File: src/rtl/dds_pkg.sv
// Shared types and constants for the DDS serial writer: frame layout, channel IDs
// and the transfer FSM encoding.
package dds_pkg;

    localparam int DDS_WORD_W  = 11;
    localparam int DDS_FRAME_W = 16;

    localparam logic CH_A = 1'b0;
    localparam logic CH_B = 1'b1;

    typedef enum logic [2:0] {
        ST_IDLE    = 3'd0,
        ST_FRAME_A = 3'd1,
        ST_GAP     = 3'd2,
        ST_FRAME_B = 3'd3,
        ST_UPDATE  = 3'd4
    } dds_state_t;

    // bit15 = 0, bit14 = channel, zero padding, then the control word in the low bits
    function automatic logic [DDS_FRAME_W-1:0] make_frame(input logic ch,
                                                          input logic [DDS_WORD_W-1:0] word);
        return {1'b0, ch, {(DDS_FRAME_W-2-DDS_WORD_W){1'b0}}, word};
    endfunction

endpackage

File: src/rtl/dds_bit_timer.sv
// Serial bit timing: CLK_DIV prescaler, sclk toggle, rise/fall ticks and a frame bit
// counter. Everything is held at zero while run is low, so each frame starts aligned.
module dds_bit_timer #(
    parameter int CLK_DIV = 2,
    parameter int FRAME_W = 16
) (
    input  logic clk,
    input  logic reset,
    input  logic run,
    output logic sclk,
    output logic rise_tick,
    output logic fall_tick,
    output logic frame_done
);

    localparam int DIV_W = (CLK_DIV > 1) ? $clog2(CLK_DIV) : 1;
    localparam int BIT_W = $clog2(FRAME_W);

    logic [DIV_W-1:0] div_cnt;
    logic [BIT_W-1:0] bit_cnt;
    logic             sclk_q;
    logic             half_end;

    // Ticks are asserted in the last cycle of a half-period, so the edge lands on the next clock
    assign half_end   = run && (div_cnt == DIV_W'(CLK_DIV - 1));
    assign rise_tick  = half_end && !sclk_q;
    assign fall_tick  = half_end && sclk_q;
    assign frame_done = fall_tick && (bit_cnt == BIT_W'(FRAME_W - 1));
    assign sclk       = sclk_q;

    always_ff @(posedge clk) begin
        if (reset || !run) begin
            div_cnt <= '0;
            bit_cnt <= '0;
            sclk_q  <= 1'b0;
        end else begin
            if (half_end) begin
                div_cnt <= '0;
                sclk_q  <= !sclk_q;
            end else begin
                div_cnt <= div_cnt + 1'b1;
            end
            if (fall_tick)
                bit_cnt <= frame_done ? '0 : bit_cnt + 1'b1;
        end
    end

endmodule

File: src/rtl/dds_serial_writer.sv
// Shifts channel A then channel B control words to the DDS over a 3-wire bus, then
// pulses io_update. Holds one pending request; overwriting it sets a sticky overrun.
module dds_serial_writer
    import dds_pkg::*;
#(
    parameter int WORD_W   = DDS_WORD_W,
    parameter int FRAME_W  = DDS_FRAME_W,
    parameter int CLK_DIV  = 2,
    parameter int UPDATE_W = 2
) (
    input  logic              clk,
    input  logic              reset,
    input  logic [WORD_W-1:0] word_a,
    input  logic [WORD_W-1:0] word_b,
    input  logic              word_valid,
    input  logic              overrun_clr,
    output logic              sclk,
    output logic              sdata,
    output logic              cs_n,
    output logic              io_update,
    output logic              busy,
    output logic              overrun,
    output logic [2:0]        state_dbg
);

    localparam int P        = 2 * CLK_DIV;
    localparam int WAIT_MAX = (P > UPDATE_W) ? P : UPDATE_W;
    localparam int CNT_W    = $clog2(WAIT_MAX + 1);

    dds_state_t        state, state_nx;
    logic [CNT_W-1:0]  wait_cnt;
    logic [FRAME_W-1:0] shreg;
    logic [WORD_W-1:0] word_b_q, pend_a, pend_b;
    logic              pend_valid;
    logic              load_a, load_b, take_pend, in_frame;
    logic              fall_tick, frame_done, rise_unused;

    assign in_frame = (state == ST_FRAME_A) || (state == ST_FRAME_B);

    dds_bit_timer #(.CLK_DIV(CLK_DIV), .FRAME_W(FRAME_W)) u_timer (
        .clk        (clk),
        .reset      (reset),
        .run        (in_frame),
        .sclk       (sclk),
        .rise_tick  (rise_unused),
        .fall_tick  (fall_tick),
        .frame_done (frame_done)
    );

    // word_valid is a strobe with no back-pressure: every request is accepted, and one
    // that cannot be queued replaces the pending request and raises overrun.
    always_comb begin
        state_nx  = state;
        load_a    = 1'b0;
        load_b    = 1'b0;
        take_pend = 1'b0;
        case (state)
            ST_IDLE: begin
                if (pend_valid) begin
                    state_nx  = ST_FRAME_A;
                    take_pend = 1'b1;
                end else if (word_valid) begin
                    state_nx = ST_FRAME_A;
                    load_a   = 1'b1;
                end
            end
            ST_FRAME_A: if (frame_done) state_nx = ST_GAP;
            ST_GAP: begin
                if (wait_cnt == CNT_W'(P - 1)) begin
                    state_nx = ST_FRAME_B;
                    load_b   = 1'b1;
                end
            end
            ST_FRAME_B: if (frame_done) state_nx = ST_UPDATE;
            ST_UPDATE: begin
                if (wait_cnt == CNT_W'(UPDATE_W - 1)) begin
                    if (pend_valid) begin
                        state_nx  = ST_FRAME_A;
                        take_pend = 1'b1;
                    end else begin
                        state_nx = ST_IDLE;
                    end
                end
            end
            default: state_nx = ST_IDLE;
        endcase
    end

    always_ff @(posedge clk) begin
        if (reset) begin
            state      <= ST_IDLE;
            wait_cnt   <= '0;
            shreg      <= '0;
            word_b_q   <= '0;
            pend_a     <= '0;
            pend_b     <= '0;
            pend_valid <= 1'b0;
            overrun    <= 1'b0;
        end else begin
            state    <= state_nx;
            wait_cnt <= (state_nx != state) ? '0 : wait_cnt + 1'b1;

            if (load_a) begin
                shreg    <= make_frame(CH_A, word_a);
                word_b_q <= word_b;
            end else if (take_pend) begin
                shreg    <= make_frame(CH_A, pend_a);
                word_b_q <= pend_b;
            end else if (load_b) begin
                shreg <= make_frame(CH_B, word_b_q);
            end else if (in_frame && fall_tick) begin
                shreg <= shreg << 1;
            end

            // A strobe coinciding with the pending slot being drained simply refills it
            if (word_valid && !load_a) begin
                pend_a     <= word_a;
                pend_b     <= word_b;
                pend_valid <= 1'b1;
            end else if (take_pend) begin
                pend_valid <= 1'b0;
            end

            if (word_valid && !load_a && pend_valid && !take_pend)
                overrun <= 1'b1;
            else if (overrun_clr)
                overrun <= 1'b0;
        end
    end

    assign sdata     = in_frame ? shreg[FRAME_W-1] : 1'b0;
    assign cs_n      = !in_frame;
    assign io_update = (state == ST_UPDATE);
    assign busy      = (state != ST_IDLE);
    assign state_dbg = state;

endmodule

File: config.mk
export PLATFORM = asap7
export DESIGN_NAME = dds_serial_writer
export DESIGN_NICKNAME = d
export VERILOG_FILES = /design/src/rtl/dds_pkg.sv /design/src/rtl/dds_bit_timer.sv /design/src/rtl/dds_serial_writer.sv
export SDC_FILE = /design/constraint.sdc
export NUM_CORES = 1
export LEC_CHECK = 0
export BUFFER_PORTS_ARGS = -buffer_cell BUFx4_ASAP7_75t_R
export CORE_MARGIN = 1
export CORE_UTILIZATION = 40
export CORNER = TC
export DETAILED_ROUTE_END_ITERATION = 6
export GPL_TIMING_DRIVEN = 0
export SLEW_MARGIN = 5
export SYNTH_ARGS = -nofsm -noshare
export SYNTH_HDL_FRONTEND = slang
export SYNTH_SLANG_ARGS = --single-unit
File: constraint.sdc
# times in ps, capacitances in fF
create_clock -name clk -period 460 [get_ports clk]
set_input_delay 115 -clock clk [delete_from_list [all_inputs] [get_ports clk]]
set_output_delay 115 -clock clk [all_outputs]
set_load 5 [all_outputs]
* Word level (Yosys, flattened, before mapping)
Index checks and enable logic that the tools add are counted.
W data, S select, Z words.
** Operators by class
- Add/sub/neg operators :: 3
- Eq/ne operators :: 8
- Multiplexer cells :: 28
- Reductions and logical operators :: 24
** Operators with widths (count)
- $mux W11 :: 4
- $mux W15 :: 2
- $mux W3 :: 6
- $pmux W3 S5 :: 1
- $mux W1 :: 13
- $eq A3 B2 Y1 const B :: 3
- $reduce_bool A2 Y1 :: 4
- $logic_and A1 B1 Y1 :: 7
- $eq A3 B1 Y1 const B :: 2
- $add A4 B1 Y4 const B :: 1
- $eq A4 B4 Y1 const B :: 1
- $logic_not A1 Y1 :: 4
- $mux W4 :: 1
- $reduce_bool A4 Y1 :: 1
- $reduce_or A2 Y1 :: 2
- $reduce_or A4 Y1 :: 1
- $add A3 B1 Y3 const B :: 1
- $eq A3 B3 Y1 const B :: 1
- $logic_not A3 Y1 :: 1
- $ne A3 B3 Y1 :: 1
- $reduce_bool A3 Y1 :: 1
- $reduce_or A3 Y1 :: 1
- $logic_or A1 B1 Y1 :: 2
- $pmux W1 S2 :: 1
- $add A1 B1 Y1 const B :: 1
** Word-level totals
- Bits in registers :: 63
- Bits of input ports :: 26
- Output and inout port bits :: 9

* Depth between registers and ports, before layout
Gate-level depths: netlist of the first run.
- Word-level depth :: 9
- Depth in mapped cells :: 7
- Mapped depth without buffers :: 5

* Cells and area by module
From an unflattened synthesis of the first run, not the netlist that was laid out.
** Second synthesis, totals
- Cell total of the unflattened synthesis :: 313
- Area, all modules :: 43.973 um2
** By module, submodules not included
- dds_serial_writer :: times used 1, cells each 285, area each 39.993 um2
- dds_bit_timer :: times used 1, cells each 28, area each 3.980 um2

* Worst setup path after synthesis of the first run
No wires, ideal clock.
- Path type :: in2reg
- Start :: input port word_valid
- End :: register shreg[3]
- Data arrival time :: 270.5 ps
- Data required time :: 438.5 ps
- Setup slack :: 168.0 ps
- Stages :: 6
- Buffers on the path :: 1
- Path through :: INVx1 -> OR4x1 -> BUFx3 -> OA222x2 -> OA211x2 -> AOI211x1
** Between the ends
- Cells in the longest elaborated chain, start to end :: 4
** Ends and longest elaborated chain
- start: declaration :: RTL line dds_serial_writer.sv:15 : input logic word_valid,
- $mux W1 * :: RTL line dds_serial_writer.sv:62 : end else if (word_valid) begin
- $mux W1 * :: RTL line dds_serial_writer.sv:59 : if (pend_valid) begin
- $mux W1 * :: RTL line dds_serial_writer.sv:57 : case (state)
- $reduce_bool A4 Y1 (no source line) / $mux W11 (equally long branches)
- end signal: assignment :: RTL line dds_serial_writer.sv:104 : shreg <= make_frame(CH_A, word_a);
- end signal: assignment :: RTL line dds_serial_writer.sv:107 : shreg <= make_frame(CH_A, pend_a);
- end signal: assignment :: RTL line dds_serial_writer.sv:110 : shreg <= make_frame(CH_B, word_b_q);
- end: declaration :: RTL line dds_serial_writer.sv:32 : logic [FRAME_W-1:0] shreg;
Mark *: on every way between the ends. The rest lies on a longest branch, timed or not.
A chain may end at the register's enable or synchronous reset.

* Worst setup path after layout of the first run
- Start :: register state[2] (netlist: state_dbg[2])
- End :: output port busy
** Between the ends
- Cells in the longest elaborated chain, start to end :: 1
** Ends and longest elaborated chain
- start: declaration :: RTL line dds_serial_writer.sv:30 : dds_state_t state, state_nx;
- start signal: assignment :: RTL line dds_serial_writer.sv:100 : state <= state_nx;
- $reduce_bool A3 Y1 :: RTL line dds_serial_writer.sv:134 : assign busy = (state != ST_IDLE);
- end: declaration :: RTL line dds_serial_writer.sv:21 : output logic busy,
Every way passes these cells.

==> results of run 1 <==
==> layer usage <==
metal	vias to the layer above	share of wire	global-route usage	wire, um
M7	-	0	0	0
M6	0	0	0	0
M5	0	0.035	0.0320	33
M4	31	0.063	0.0171	59
M3	149	0.44	0.128	414
M2	1713	0.46	0.190	430
M1	1249	-	-	-
==> synthesized netlist by cell type, types with 2 or more instances <==
library cell  count  share of area
BUFx2            19          0.031
AOI211x1         14          0.055
OR5x1             5          0.013
AND2x2           27          0.053
OR2x2             5         0.0098
OA211x2          33          0.087
OR3x1             8          0.016
AO21x1            4         0.0079
OA222x2          11          0.043
BUFx3             4         0.0079
BUFx6f            3         0.0098
AO32x1           12          0.031
DFFHQNx1         63           0.41
AND4x1            3         0.0069
AOI21x1           3         0.0079
INVx1            24          0.024
OAI21x1           2         0.0052
NOR2x1            5         0.0098
OR4x1             4         0.0092
AND5x1            2         0.0052
XOR2x2            2         0.0072
AND3x1            8          0.016
OA21x2            3         0.0069
NAND2x1          51           0.10
INVx2             2         0.0026
==> cell type report <==
cell class | instances | area share
Multi-Input combinational cell | 207 | 0.442
Sequential cell | 63 | 0.357
Timing Repair Buffer | 33 | 0.0655
Tap cell | 76 | 0.0431
Buffer | 26 | 0.0423
Clock buffer | 14 | 0.0241
Inverter | 26 | 0.0227
Clock inverter | 2 | 0.00284
==> worst max-delay path: stages, from the launching register on <==
cell	delay, ps
DFFHQNx1	62
BUFx6f	26
AND3x1	43
INVx1	13
BUFx4	32
==> registers in the layout (all words and copies together) (netlist names) <==
register	count
word_b_q	11
pend_b	11
u_timer.sclk	1
overrun	1
u_timer.bit_cnt	4
pend_valid	1
state_dbg	3
pend_a	11
u_timer.div_cnt	1
shreg	16
wait_cnt	3
==> power by group <==
part,switching [mW],internal (mW),leakage (nW)
clock network,0.0582,0.0424,1.48
registers,0.0111,0.183,14.1
logic,0.0394,0.0406,27.9
total,0.109,0.266,43.5
==> per-stage QoR <==
step | power (mW) | std cells
2_1_floorplan | 0.263 | 322
6_report | 0.375 | 447
3_5_place_dp | 0.281 | 431
4_1_cts | 0.377 | 447
3_3_place_gp | 0.281 | 431
5_1_grt | 0.387 | 447
==> worst max-delay path by stage <==
stage | to | slack, ps | cells after the start
2_1_floorplan | shreg[3] | 168 | 6
3_3_place_gp | shreg[4] | 126 | 7
3_5_place_dp | shreg[4] | 128 | 7
4_1_cts | busy | 101 | 4
5_1_grt | busy | 92 | 4
6_report | busy | 104 | 4
==> logic make-up after synthesis <==
family          synth area share
flops                      0.413
xor+xnor                  0.0108
buf+inv                   0.0751
simple gates               0.243
compound gates             0.258
==> placed cells by master, fill, tap and decap left out, types with 4 or more instances in the layout <==
master,instances
BUFx4,33
OR3x1,8
DFFHQNx1,63
OR2x2,5
NOR2x1,5
BUFx2,30
AO32x1,12
OA211x2,33
AND2x2,27
NAND2x1,51
AND3x1,8
OR5x1,5
BUFx3,4
AOI211x1,14
INVx1,24
AO21x1,4
OR4x1,4
OA222x2,11
==> results.py, run 1 <==
metrics = {
    "hold_path": {
        "hold_path_class": "reg -> reg",
        "whs_path_depth": 1,
        "holdCritStartpoint": "shreg[10]",
        "worstHoldEndpoint": "shreg[11]",
    },
    "worst_setup_path": {
        "r2r_start": "wait_cnt[2]",
        "crit_type": "reg -> out",
        "crit_path_end_kind": "primary output",
        "required_ps": 345,
        "arrival_ps": 241,
        "worstRegToRegCells": 6,
        "reg2reg_to": "shreg[9]",
        "cp_max_fo": 10,
        "startpoint": "state_dbg[2]",
        "start_kind": "register",
        "r2r_setup_slack_ps": 155,
    },
    "layout": {
        "layout-drive-gt1-share": 0.437,
        "area_growth_syn_to_layout_pct": 15.7,
        "fin_area_sq_um": 51.4,
        "final_util": 0.478,
        "final-seq-area_sq_um": 18.4,
        "multi_input_area_sq_um": 22.7,
        "num-nets-final": 392,
        "nFillCells": 584,
        "num_antenna_cells": 0,
    },
    "synth": {
        "ys_seq_area_frac": 0.413,
        "avgSynthCellArea_sq_um": 0.138,
        "synthDistinctLibCells": 30,
        "yosysWarnings": 1,
        "ys.flop_type": "DFFHQNx1",
        "ys_ff_latch": 63,
        "syn_area_sq_um": 44.4,
        "synthesis.nets": 348,
        "synth_cells": 322,
        "synth-async-reset-ratio": 0,
    },
    "pwr": {
        "peakVddDrop_mv": 2.48,
        "p_leak_nw": 43.5,
        "p_per_area_mw_per_mm2": 7290,
    },
    "clocking": {
        "clock_latency_ps": 63,
        "cts_buffer_depth": 2,
        "path_clk_slew_ps": 32,
        "postCtsHoldBufs": 0,
        "postCtsSetupBuffers": 0,
        "cts_tree": "done",
        "cts.repair.resized": 0,
        "cts_root_buf": "BUFx2",
        "cts_inserted_buffers": 9,
        "cts.sinks": 63,
        "ctsHtreeMaxLevel": 3,
    },
    "sta": {
        "setup_tns_ps": 0,
        "hold_viol": 0,
        "clock_skew_ps": 5.89,
        "post-route-min-period_ps": 356,
        "rsz0062_at_grt": "false",
        "holdWs_ps": 53.9,
        "period_share": 0.774,
        "finalWorstSetupSlack_ps": 104,
        "worst_pin_slew_ps": 65.3,
        "finalSetupViolCount": 0,
        "fmax_mhz": 2810,
        "relSlewSlack": 0.796,
        "finalMaxSlewViolations": 0,
    },
    "route": {
        "routed_wl_um": 937,
        "drc": 0,
        "vias": 3142,
        "vias_per_cell": 7.03,
        "wl_per_cell_um": 2.10,
        "dr.first_iter.drc_count": 100,
        "ant_nets": 0,
        "drtPass1Iterations": 4,
    },
    "placed_design": {
        "dp_slack_ps": 128,
        "io_buffers": 33,
        "post-dp-hpwl_um": 671,
        "gp_congestion": 0.542,
        "placed_area_sq_um": 50.0,
    },
    "floorplan": {
        "design.core.area_sq_um": 107,
        "die_w_um": 12.5,
        "die_area_sq_um": 157,
        "rows": 38,
        "die_y_um": 12.5,
        "initial_core_util": 0.413,
        "ioPinCount": 35,
    },
    "global_route": {
        "grt_start_max_net_pins": 11,
        "overflow": 0,
        "grt_first_pass_wirelength_um": 1500,
        "grt_pass1_vias": 3017,
        "gr-usage-all-layers": 0.0745,
    },
    "outcome": {
        "status": "complete, no violations",
    },
    "flow_run": {
        "drv_cap": 0,
    },
}
Note: power is estimated with default switching activity, not from simulation.
==> run 2, diff against run 1 <==
ABC_AREA = 1   (was not set)
clock period = 300 ps   (was 460 ps; I/O delays follow)
==> run 2 against run 1 <==
  * Setup slack got worse by 94 ps
  * Synthesized cell count is 13% higher
  * Sequential share of layout area fell by 3.4 points
  * Sequential cell count stayed put
  * Total power is 71% higher
  * Non-clock buffer count is 2 higher
  * Largest cell class unchanged
==> results.py, run 2 <==
metrics = {
    "outcome": {
        "status": "complete, no violations",
    },
    "clocking": {
        "cts.sinks": 63,
        "clock_latency_ps": 62,
        "postCtsHoldBufs": 0,
        "ctsHtreeMaxLevel": 3,
        "cts_inserted_buffers": 9,
        "cts_buffer_depth": 2,
        "cts_tree": "done",
        "path_clk_slew_ps": 22,
        "cts_root_buf": "BUFx4",
    },
    "hold_path": {
        "holdCritStartpoint": "word_a[7]",
        "hold_path_class": "in -> reg",
    },
    "layout": {
        "layout_common_cells": "DFFHQNx1, BUFx4, NOR2x1",
        "largest_register": "shreg",
        "layout-drive-gt1-share": 0.298,
        "num_antenna_cells": 0,
        "num-nets-final": 441,
        "largest_reg_flops": 16,
        "nFillCells": 611,
        "final-seq-area_sq_um": 18.4,
        "area_growth_syn_to_layout_pct": 17.2,
        "multi_input_area_sq_um": 25.7,
        "final_util": 0.480,
        "mostFrequentLayoutCell": "DFFHQNx1",
    },
    "worst_setup_path": {
        "reg2reg_to": "shreg[7]",
        "start_kind": "register",
        "r2r_start": "state_dbg[2]",
        "worstRegToRegCells": 11,
        "cp_max_fo": 10,
        "crit_path_end_kind": "register",
        "startpoint": "state_dbg[2]",
        "arrival_ps": 338,
        "r2r_setup_slack_ps": 10,
        "required_ps": 348,
        "crit_type": "reg -> reg",
        "crit_path_end": "shreg[7]",
    },
    "sta": {
        "post-route-min-period_ps": 290,
        "rsz0062_at_grt": "false",
        "hold_viol": 0,
        "finalSetupViolCount": 0,
        "period_share": 0.965,
        "fmax_mhz": 3450,
        "finalMaxSlewViolations": 0,
        "worst_pin_slew_ps": 65.5,
        "relSlewSlack": 0.795,
        "clock_skew_ps": 3.21,
        "setup_tns_ps": 0,
    },
    "flow_run": {
        "drv_cap": 0,
    },
    "floorplan": {
        "ioPinCount": 35,
        "die_area_sq_um": 169,
        "rows": 40,
        "die_y_um": 13.0,
        "design.core.area_sq_um": 118,
        "initial_core_util": 0.410,
        "die_w_um": 13.0,
    },
    "synth": {
        "synthesis.nets": 390,
        "synth_top_area_cell": "DFFHQNx1",
        "synth_top_area_share": 0.378,
        "synth_area_leaders": "DFFHQNx1, NOR2x1, NAND2x1",
        "synth_cells": 364,
        "synth-async-reset-ratio": 0,
        "syn_area_sq_um": 48.5,
        "synthDistinctLibCells": 33,
        "ys_seq_area_frac": 0.378,
        "yosysWarnings": 1,
        "ys_ff_latch": 63,
        "avgSynthCellArea_sq_um": 0.133,
        "ys.flop_type": "DFFHQNx1",
        "yosys-top-cells-count": "DFFHQNx1, NOR2x1, INVx1",
        "synth.most_common_cell": "DFFHQNx1",
    },
    "placed_design": {
        "post-dp-hpwl_um": 652,
        "gp_congestion": 0.521,
        "io_buffers": 34,
    },
    "route": {
        "m2_length_um": 372,
        "wl_per_cell_um": 1.79,
        "vias_per_cell": 6.36,
        "drc": 0,
        "vias": 3180,
        "routed_wl_um": 895,
        "wl_m3_um": 444,
        "wl_m4_um": 54,
        "drtPass1Iterations": 4,
        "dr.first_iter.drc_count": 36,
        "ant_nets": 0,
    },
    "global_route": {
        "grt_first_pass_wirelength_um": 1460,
        "gr-usage-all-layers": 0.0693,
        "overflow": 0,
        "grt_start_max_net_pins": 11,
        "grt_pass1_vias": 3148,
    },
    "pwr": {
        "p_per_area_mw_per_mm2": 11300,
        "peakVddDrop_mv": 4.91,
        "p_leak_nw": 49.2,
    },
}
==> run 2: cell types whose count changed in the layout (fill, tap and decap cells not counted), sizes merged, moves of 12 or more <==
cell,before,now
AOI211,14,1
OAI22,0,16
AND2,27,5
AO21,4,17
NOR3,0,14
NOR2,5,41
OR3,8,20
AOI21,3,22
INV,28,44
OAI21,2,21
NAND2,51,37
OA211,33,8
==> run 2: area by class of cell <==
type / instances / area share
multi-input combinational: 237 / 0.452
sequential: 63 / 0.323
timing repair buffer: 40 / 0.0708
buffer: 21 / 0.0413
tap: 80 / 0.0410
inverter: 43 / 0.0372
clock buffer: 15 / 0.0333
clock inverter: 1 / 0.00128
==> run 2: power breakdown <==
group	total (mW)	internal, mW	switching [mW]
Clock	0.207	0.118	0.0893
Sequential	0.294	0.278	0.0154
Combinational	0.140	0.0612	0.0788
Total	0.641	0.457	0.183
==> run 2: layer usage <==
metal / track usage / share of wire
M2: 0.153 / 0.42
M3: 0.141 / 0.50
M4: 0.0268 / 0.060
M5: 0.0168 / 0.026
M6: 0 / 0
M7: 0 / 0
==> run 2: worst min-delay path by stage <==
stage	endpoint	slack (ps)	cells past startpoint
after global routing	pend_a[7]	40	3
after detailed placement	word_b_q[0]	53	1
after floorplan	word_b_q[0]	51	1
after global placement	word_b_q[0]	53	1
final	pend_a[7]	42	3
after CTS	pend_a[7]	41	3
==> run 2: per-stage QoR <==
step	setup WS (ps)	power, mW	instance area (sq um)	cells	hold WS (ps)
after floorplan	33.9	0.414	48.5	364	51.1
after global placement	9.40	0.441	54.3	478	52.9
after detailed placement	9.91	0.441	54.3	478	52.7
after CTS	0.326	0.643	56.4	495	40.5
after global routing	0.283	0.660	56.9	500	40.4
final	10.5	0.641	56.9	500	41.6
==> run 2: worst max-delay path: stages, from the launching register on <==
cell	delay [ps]
DFFHQNx1	54
BUFx12	33
INVx8	11
NOR2x2	14
BUFx3	28
NAND2x2	25
INVx3	16
NOR2x2	13
INVx2	10
BUFx6f	21
OR3x1	32
AOI21x1	12
==> run 2: logic make-up (layout without fill, tap and decap cells) <==
logic type,Yosys count,after routing,share of synthesized area
AND/OR/NAND/NOR,134,134,0.282
AO/OA/AOI/OAI,101,101,0.241
buffers and inverters,64,120,0.0922
flip-flops,63,63,0.378
XOR/XNOR,2,2,0.00661
==> run 2: repair_timing <==
item,CTS,global route
endpoints found under the setup margin,2,10
resized for setup,1,4
pin swaps,0,1
setup buffers,1,5
==> run 3, diff against run 2 <==
--- a/config.mk
+++ b/config.mk
@@ -7,4 +7,5 @@
 export LEC_CHECK = 0
 export ABC_AREA = 1
+export ABC_CLOCK_PERIOD_IN_PS = 300
 export BUFFER_PORTS_ARGS = -buffer_cell BUFx4_ASAP7_75t_R
 export CORE_MARGIN = 1
==> constraint.sdc (replaced) <==
# times in ps, capacitances in fF
create_clock -name clk -period 300 [get_ports clk]
set_input_delay 0 -clock clk [delete_from_list [all_inputs] [get_ports clk]]
set_output_delay 0 -clock clk [all_outputs]
set_load 5 [all_outputs]
==> run 3 against run 2 <==
  * Clock skew rose by 0.15 ps
  * Critical path depth fell by 3
  * Critical path type unchanged
  * Total power rose by 1.3%
  * Utilization rose by 2.7 points
  * Combinational power rose by 6%
==> results.py, run 3 (synthesis results as in run 2) <==
metrics = {
    "clocking": {
        "postCtsSetupBuffers": 0,
        "ctsHtreeMaxLevel": 3,
        "cts_inserted_buffers": 9,
        "clock_latency_ps": 61,
        "cts.repair.resized": 0,
        "cts_buffer_depth": 2,
        "cts_tree": "done",
        "cts.sinks": 63,
        "path_clk_slew_ps": 21,
        "cts_root_buf": "BUFx4",
        "postCtsHoldBufs": 52,
    },
    "floorplan": {
        "die_w_um": 13.0,
        "initial_core_util": 0.410,
        "design.core.area_sq_um": 118,
        "die_area_sq_um": 169,
        "die_y_um": 13.0,
        "ioPinCount": 35,
        "rows": 40,
    },
    "route": {
        "wl_per_cell_um": 1.69,
        "m2_length_um": 373,
        "dr.first_iter.drc_count": 37,
        "wl_m3_um": 472,
        "drtPass1Iterations": 3,
        "wl_m4_um": 53,
        "routed_wl_um": 923,
        "vias": 3344,
        "vias_per_cell": 6.12,
        "ant_nets": 0,
        "drc": 0,
    },
    "layout": {
        "multi_input_area_sq_um": 25.7,
        "largest_register": "shreg",
        "num_antenna_cells": 0,
        "largest_reg_flops": 16,
        "area_growth_syn_to_layout_pct": 23.8,
        "num-nets-final": 487,
        "layout_common_cells": "DFFHQNx1, BUFx2, BUFx4",
        "final-seq-area_sq_um": 18.4,
        "nFillCells": 625,
        "mostFrequentLayoutCell": "DFFHQNx1",
        "layout-drive-gt1-share": 0.363,
    },
    "hold_path": {
        "hold_path_class": "in -> reg",
        "holdCritStartpoint": "word_b[8]",
    },
    "sta": {
        "setup_tns_ps": 0,
        "finalSetupViolCount": 0,
        "rsz0062_at_grt": "false",
        "relSlewSlack": 0.774,
        "worst_pin_slew_ps": 72.4,
        "finalMaxSlewViolations": 0,
        "post-route-min-period_ps": 285,
        "clock_skew_ps": 3.36,
        "hold_viol": 0,
        "fmax_mhz": 3500,
        "period_share": 0.951,
    },
    "global_route": {
        "grt_start_max_net_pins": 11,
        "overflow": 0,
        "gr-usage-all-layers": 0.0723,
        "grt_pass1_vias": 3430,
        "grt_first_pass_wirelength_um": 1540,
    },
    "outcome": {
        "status": "complete, no violations",
    },
    "worst_setup_path": {
        "r2r_setup_slack_ps": 15,
        "cp_max_fo": 10,
        "crit_type": "reg -> reg",
        "required_ps": 350,
        "start_kind": "register",
        "r2r_start": "wait_cnt[0]",
        "startpoint": "wait_cnt[0]",
        "arrival_ps": 335,
        "crit_path_end_kind": "register",
    },
    "pwr": {
        "peakVddDrop_mv": 4.94,
        "p_per_area_mw_per_mm2": 10800,
        "power_mw": 0.649,
        "p_leak_nw": 51.9,
    },
    "placed_design": {
        "io_buffers": 34,
        "post-dp-hpwl_um": 652,
        "gp_congestion": 0.521,
    },
    "flow_run": {
        "drv_cap": 0,
    },
}
run 3: changes by cell type in the layout (fill, tap and decap cells not counted), sizes merged:
cell  change
BUF      +46
run 3: report_power, final:
group	switching [mW]	internal (mW)
Clock	0.0894	0.118
Sequential	0.0154	0.278
Combinational	0.0809	0.0673
run 3: worst paths after layout:
| kind | to | cells after the start |
|---|---|---|
| hold reg to reg | word_b_q[0] | 1 |
| hold / removal | word_b_q[8] | 6 |
| setup / recovery | overrun | 8 |
| setup reg to reg | overrun | 8 |
run 3: final cells by class:
class                   count  area share
inverters                  43      0.0349
repair buffers             86       0.121
clock inverters             1     0.00121
plain buffers              21      0.0395
flip-flops and latches     63       0.306
well taps                  80      0.0388
multi-input cells         237       0.427
clock buffers              15      0.0315
run 3: worst max-delay path: stages, from the launching register on:
cell	delay, ps
DFFHQNx1	67
INVx2	16
NAND2x1	15
NOR2x1	27
OAI21x1	30
BUFx4f	36
BUFx6f	29
AND3x1	27
OA21x2	22
run 3: metal layers:
| metal | GRT usage | share of wire | up-vias |
|---|---|---|---|
| M7 | 0 | 0 | - |
| M6 | 0 | 0 | 0 |
| M5 | 0.0163 | 0.026 | 0 |
| M4 | 0.0273 | 0.057 | 25 |
| M3 | 0.152 | 0.51 | 112 |
| M2 | 0.155 | 0.40 | 1804 |
| M1 | - | - | 1403 |
run 3: metrics by stage:
| step | util | hold WS (ps) | instance area [sq um] | instances | setup slack (ps) |
|---|---|---|---|---|---|
| final | 0.508 | 1.82 | 60.1 | 546 | 14.7 |
| after global routing | 0.508 | 0.376 | 60.1 | 546 | 3.28 |
| after CTS | 0.508 | 0.235 | 60.1 | 546 | 12.5 |
| after detailed placement | 0.459 | 35.2 | 54.3 | 478 | 11.1 |
| after global placement | 0.459 | 35.2 | 54.3 | 478 | 16.2 |
| after floorplan | - | 9.22 | 48.5 | 364 | 33.9 |
